File: src/rtl/shift_chain_pkg.sv
// Shared types and constants for the shift-register chain driver.
package shift_chain_pkg;

    typedef enum logic [2:0] {
        StIdle,
        StLoad,
        StShiftLo,
        StShiftHi,
        StLatch,
        StDone
    } state_e;

    localparam int unsigned DefNumBits    = 400;
    localparam int unsigned DefClkDiv     = 4;
    localparam int unsigned DefRefreshCyc = 1000000;

    // Counter width for values 0..n-1, never narrower than one bit.
    function automatic int unsigned cnt_width(input int unsigned n);
        return (n <= 1) ? 1 : $clog2(n);
    endfunction

endpackage

File: src/rtl/sr_tick_gen.sv
// Half-period timer for the serial clock: counts CLK_DIV cycles and pulses
// tick on the last one. Holding restart parks the counter at zero so the next
// phase starts on a clean boundary.
module sr_tick_gen
    import shift_chain_pkg::*;
#(
    parameter int unsigned CLK_DIV = DefClkDiv
) (
    input  logic clk,
    input  logic rst_n,
    input  logic restart,
    output logic tick
);

    localparam int unsigned    CntW    = cnt_width(CLK_DIV + 1);
    localparam logic [CntW-1:0] LastCnt = CntW'(CLK_DIV - 1);

    logic [CntW-1:0] cnt_q, cnt_d;

    // Next count and end-of-phase tick.
    always_comb begin
        tick  = 1'b0;
        cnt_d = cnt_q;
        if (restart) begin
            cnt_d = '0;
        end else if (cnt_q == LastCnt) begin
            tick  = 1'b1;
            cnt_d = '0;
        end else begin
            cnt_d = cnt_q + 1'b1;
        end
    end

    // Phase counter register.
    always_ff @(posedge clk or negedge rst_n) begin
        if (!rst_n) begin
            cnt_q <= '0;
        end else begin
            cnt_q <= cnt_d;
        end
    end

endmodule

File: src/rtl/shift_chain_driver.sv
// Serialises the register image into a 74HC595-style chain (SER/SRCLK/RCLK/OE_n).
// A frame is sent after reset, on any image change and on force_update; the image
// is snapshotted at LOAD so later changes only queue another frame.
// Optional feature: define SHIFT_REFRESH_EN to add a periodic forced refresh every
// REFRESH_CYC clocks.
module shift_chain_driver
    import shift_chain_pkg::*;
#(
    parameter int unsigned NUM_BITS = DefNumBits,
    parameter int unsigned CLK_DIV  = DefClkDiv
`ifdef SHIFT_REFRESH_EN
    ,
    parameter int unsigned REFRESH_CYC = DefRefreshCyc
`endif
) (
    input  logic                clk,
    input  logic                rst_n,
    input  logic [NUM_BITS-1:0] reg_bits,
    input  logic                force_update,
    output logic                sr_ser,
    output logic                sr_clk,
    output logic                sr_latch,
    output logic                sr_oe_n,
    output logic                busy,
    output logic                frame_done
);

    localparam int unsigned        BitCntW  = cnt_width(NUM_BITS);
    localparam logic [BitCntW-1:0] FirstBit = BitCntW'(NUM_BITS - 1);

    state_e               state_q, state_d;
    logic [NUM_BITS-1:0]  snap_q, snap_d;
    logic [NUM_BITS-1:0]  shadow_q, shadow_d;
    logic [BitCntW-1:0]   bit_cnt_q, bit_cnt_d;
    logic                 pending_q, pending_d;
    logic                 tick;
    logic                 tick_restart;
    logic                 refresh_req;

    logic ser_q, ser_d;
    logic clk_q, clk_d;
    logic latch_q, latch_d;
    logic oe_n_q, oe_n_d;
    logic busy_q, busy_d;
    logic done_q, done_d;

    // Timer only runs through the timed states; it restarts everywhere else.
    assign tick_restart = !(state_q == StShiftLo || state_q == StShiftHi ||
                            state_q == StLatch);

    sr_tick_gen #(
        .CLK_DIV (CLK_DIV)
    ) u_tick_gen (
        .clk     (clk),
        .rst_n   (rst_n),
        .restart (tick_restart),
        .tick    (tick)
    );

`ifdef SHIFT_REFRESH_EN
    localparam int unsigned     RefW    = cnt_width(REFRESH_CYC);
    localparam logic [RefW-1:0] RefLast = RefW'(REFRESH_CYC - 1);

    logic [RefW-1:0] ref_cnt_q;

    // Free-running scrub timer; wraps after REFRESH_CYC clocks.
    always_ff @(posedge clk or negedge rst_n) begin
        if (!rst_n) begin
            ref_cnt_q <= '0;
        end else if (ref_cnt_q == RefLast) begin
            ref_cnt_q <= '0;
        end else begin
            ref_cnt_q <= ref_cnt_q + 1'b1;
        end
    end

    assign refresh_req = (ref_cnt_q == RefLast);
`else
    assign refresh_req = 1'b0;
`endif

    // Frame request tracking. In LOAD the shadow catches up with the image, so only
    // a coincident explicit request may re-arm pending there.
    always_comb begin
        if (state_q == StLoad) begin
            pending_d = force_update | refresh_req;
        end else begin
            pending_d = pending_q | (reg_bits != shadow_q) | force_update | refresh_req;
        end
    end

    // Frame sequencer next state.
    always_comb begin
        state_d   = state_q;
        snap_d    = snap_q;
        shadow_d  = shadow_q;
        bit_cnt_d = bit_cnt_q;
        unique case (state_q)
            StIdle: begin
                if (pending_q) state_d = StLoad;
            end
            StLoad: begin
                snap_d    = reg_bits;
                shadow_d  = reg_bits;
                bit_cnt_d = FirstBit;
                state_d   = StShiftLo;
            end
            StShiftLo: begin
                if (tick) state_d = StShiftHi;
            end
            StShiftHi: begin
                if (tick) begin
                    if (bit_cnt_q == '0) begin
                        state_d = StLatch;
                    end else begin
                        bit_cnt_d = bit_cnt_q - 1'b1;
                        state_d   = StShiftLo;
                    end
                end
            end
            StLatch: begin
                if (tick) state_d = StDone;
            end
            StDone: begin
                state_d = StIdle;
            end
            default: begin
                state_d = StIdle;
            end
        endcase
    end

    // Outputs are registered from the next state so the chain pins never glitch.
    always_comb begin
        ser_d   = 1'b0;
        clk_d   = (state_d == StShiftHi);
        latch_d = (state_d == StLatch);
        busy_d  = (state_d != StIdle);
        done_d  = (state_d == StDone);
        oe_n_d  = oe_n_q & (state_d != StDone);
        if (state_d == StShiftLo || state_d == StShiftHi) begin
            ser_d = snap_d[bit_cnt_d];
        end
    end

    // State, datapath and output registers.
    always_ff @(posedge clk or negedge rst_n) begin
        if (!rst_n) begin
            state_q   <= StIdle;
            snap_q    <= '0;
            shadow_q  <= '0;
            bit_cnt_q <= '0;
            pending_q <= 1'b1;
            ser_q     <= 1'b0;
            clk_q     <= 1'b0;
            latch_q   <= 1'b0;
            oe_n_q    <= 1'b1;
            busy_q    <= 1'b0;
            done_q    <= 1'b0;
        end else begin
            state_q   <= state_d;
            snap_q    <= snap_d;
            shadow_q  <= shadow_d;
            bit_cnt_q <= bit_cnt_d;
            pending_q <= pending_d;
            ser_q     <= ser_d;
            clk_q     <= clk_d;
            latch_q   <= latch_d;
            oe_n_q    <= oe_n_d;
            busy_q    <= busy_d;
            done_q    <= done_d;
        end
    end

    assign sr_ser     = ser_q;
    assign sr_clk     = clk_q;
    assign sr_latch   = latch_q;
    assign sr_oe_n    = oe_n_q;
    assign busy       = busy_q;
    assign frame_done = done_q;

endmodule

File: config.mk
export PLATFORM = ihp-sg13g2
export DESIGN_NAME = shift_chain_driver
export DESIGN_NICKNAME = d
export VERILOG_FILES = /design/src/rtl/shift_chain_pkg.sv /design/src/rtl/sr_tick_gen.sv /design/src/rtl/shift_chain_driver.sv
export SDC_FILE = /design/constraint.sdc
export NUM_CORES = 2
export LEC_CHECK = 0
export ABC_AREA = 0
export BUFFER_PORTS_ARGS = -buffer_cell sg13g2_buf_2
export CELL_PAD_IN_SITES_DETAIL_PLACEMENT = 2
export CELL_PAD_IN_SITES_GLOBAL_PLACEMENT = 2
export CORE_MARGIN = 25
export CORE_UTILIZATION = 42
export DETAILED_ROUTE_END_ITERATION = 10
export PLACE_DENSITY_LB_ADDON = 0.1
export SYNTH_ARGS = -nofsm -noshare
export SYNTH_HDL_FRONTEND = slang
export SYNTH_SLANG_ARGS = --single-unit
File: constraint.sdc
create_clock -name clk -period 2.3 [get_ports clk]
set_input_delay 0.46 -clock clk [delete_from_list [all_inputs] [get_ports clk]]
set_output_delay 0.46 -clock clk [all_outputs]
set_load 0.1 [all_outputs]
==> flow_summary.yaml <==
floorplan:
  io_pins: 409
  fp.coreArea_sq_um: 173000
  die_w_microns: 467
  row_count: 110
  dieArea_sq_um: 219000
  start_util: 0.423
  die_h_microns: 467
  tapCellCount: 0
place:
  io_buffers: 408
  dp_hpwl_microns: 234000
  pre_cts_slack_ps: -201
  gp_congestion: 0.565
synth:
  synth.distinct_cells: 38
  ys_seq_area_frac: 0.550
  synth_top_area_frac: 0.550
  synthesis.area_sq_um: 73200
  yosys.area.top_type: "dfrbpq_1"
  avgSynthCellArea_sq_um: 20.4
  ys_ff_latch: 822
  yosysWarnings: 1
  synth.net_count: 3989
  synth_most_common_cell: "dfrbpq_1"
  netlist_top_cells_count: "822 x dfrbpq_1, 592 x mux2_1, 308 x o21ai_1"
  netlist_instances: 3586
  synthTopCellsByArea: "dfrbpq_1 55%, mux2_1 15%, o21ai_1 3.8%, mux4_1 2.4%, inv_1 2.1%"
  ys.flop_type: "dfrbpq_1"
power:
  p_sw_w: 0.0186
  clockPowerShare: 0.197
  sw_frac_of_total: 0.289
  intPower_w: 0.0458
  p_comb_frac: 0.300
  power_density_nw_per_um2: 736
  p_leak_nw: 5920
  peakVddDrop_uv: 23500
  p_seq_frac: 0.503
timing:
  skew_ps: 31.5
  slew_headroom: 0.791
  worst_pin_slew_ps: 523
  clock.fmax_mhz: 433
  drv_fanout: 1
  period_share: 1.00
  hold_ws_ps: 277
  setup_violations: 1
  worst_slack_ps: -10.1
  fin_crit_ps: 2310
  hold_viol: 0
  rsz0062_at_grt: "true"
  maxSlewViolCount: 0
setup_path:
  worstPathMaxFanout: 8
  crit_path_start_kind: "flip-flop"
  path_class: "reg2reg"
  cp.required_ps: 2560
  worstPathArrival_ps: 2570
  worst_setup_path_end_kind: "flip-flop"
grt:
  grt_start_max_net_pins: 17
  track_usage: 0.158
  gr-total-overflow: 0
  grt_pass1_wl_microns: 360000
  antenna_found_initial: 2
  grt_pass1_vias: 35300
clock_tree:
  clock-sinks: 822
  clockBufferDepth: 3
  h-tree-depth: 4
  cts_tree: "done"
  hold_buffers: 0
  cts_root_buf: "buf_16"
  clk_pin_slew_ps: 30
  clk_latency_ps: 390
  numCtsBuffers: 120
detailed_routing:
  drc_errors: 0
  drt-total-wl_microns: 273000
  drtPass1Iterations: 5
  route.vias.total: 33600
  ant_nets: 0
  wl_per_cell_microns: 58.9
  initialDrtViolationCount: 2789
  via_per_inst: 7.26
outcome:
  status: "complete, but fails checks"
  violations: "max-fanout violations, negative setup slack"
final_layout:
  fillers: 10200
  layout-drive-gt1-share: 0.178
  areaGrowthSynthToFinish_pct: 19.5
  nets: 5026
worst_hold_path:
  hp-class: "in2reg"
run:
  maxCapViolations: 0
[power groups by stage]
stage | Clock (W) | Combinational (W) | Sequential (W)
2_1_floorplan | 0 | 0.0110 | 0.0307
3_3_place_gp | 0 | 0.0180 | 0.0323
3_5_place_dp | 0 | 0.0183 | 0.0324
4_1_cts | 0.0126 | 0.0185 | 0.0323
5_1_grt | 0.0131 | 0.0203 | 0.0329
6_report | 0.0127 | 0.0193 | 0.0324
[sequential cells by signal, summed over array words and instances (netlist names)]
register and cells:
bit_cnt_q 9, busy 1, frame_done 1, pending_q 1, shadow_q 400, snap_q 400
sr_clk 1, sr_latch 1, sr_oe_n 1, sr_ser 1, state_q 3, u_tick_gen.cnt_q 3
[placed cells by master, fill, tap and decap left out, drive strengths merged]
cell       instances
buf             1252
dfrbpq           822
mux2             592
o21ai            308
inv              292
nand2            188
nand2b           165
nor2             142
a22oi            111
xnor2            105
nand4             96
nor4              84
a21o              78
xor2              57
a21oi             57
nor3              48
mux4              47
a221oi            42
and2              42
nor2b             38
nand3             26
or4               11
or2                9
and4               6
or3                5
nand3b             4
and3               4
antennanp          2
[final timing paths]
path,startpoint,to,slack (ps),depth (start not counted)
worst max-delay path,state_q[2],sr_ser,-10,15
min in group asynchronous,rst_n,snap_q[273],620,2
worst max register to register,state_q[2],sr_ser,-10,15
worst min register to register,sr_oe_n,sr_oe_n,280,2
worst min-delay path,force_update,pending_q,280,2
max in group asynchronous,rst_n,snap_q[310],1030,4
[repair_timing]
item | 4_1_cts | 5_1_grt
pin swaps | 4 | 21
setup endpoints to repair | 1 | 1
gates resized for setup | 9 | 47
cloned | 0 | 0
setup buffers | 6 | 12
[final cells by class]
type	count	area [sq um]	area share
Sequential cell	822	40300	0.461
Timing Repair Buffer	1123	10600	0.122
Inverter	291	1620	0.0185
Clock buffer	129	5850	0.0669
Multi-Input combinational cell	2265	29100	0.332
Clock inverter	1	7.26	0.0000830
Antenna cell	2	10.9	0.000124
[cell families after synthesis]
family                 synth area share
AND/OR/NAND/NOR                   0.108
flip-flops                        0.550
multiplexers                      0.171
AO/OA/AOI/OAI                    0.0836
buffers and inverters            0.0553
XOR/XNOR                         0.0321
[per-stage QoR]
stage	total power (W)	std cells	setup TNS, ps	area, sq um	utilization
2_1_floorplan	0.0417	3586	0	73200	-
3_3_place_gp	0.0503	4483	-233	81000	0.468
3_5_place_dp	0.0507	4483	-386	81000	0.468
4_1_cts	0.0634	4619	0	87000	0.502
5_1_grt	0.0663	4631	-70.4	87400	0.505
6_report	0.0644	4633	-10.1	87500	0.505
[critical path, stage by stage (launching register included)]
cell	delay (ps)
dfrbpq_2	200
nand3b_1	180
buf_1	160
nor2_2	90
nand2_2	120
nand2_2	130
buf_2	120
buf_1	70
buf_2	150
mux4_1	260
nor2_1	100
nor4_2	70
o21ai_1	110
nand3_1	110
o21ai_1	200
a22oi_1	110
[per-layer routing]
metal   wire (microns)  vias up  track usage
Metal5            1170        -      0.00182
Metal4           10300       44      0.00332
Metal3          129000     1051        0.269
Metal2          132000    17100        0.365
Metal1               -    15400            -
(Power assumes the default switching activity.)
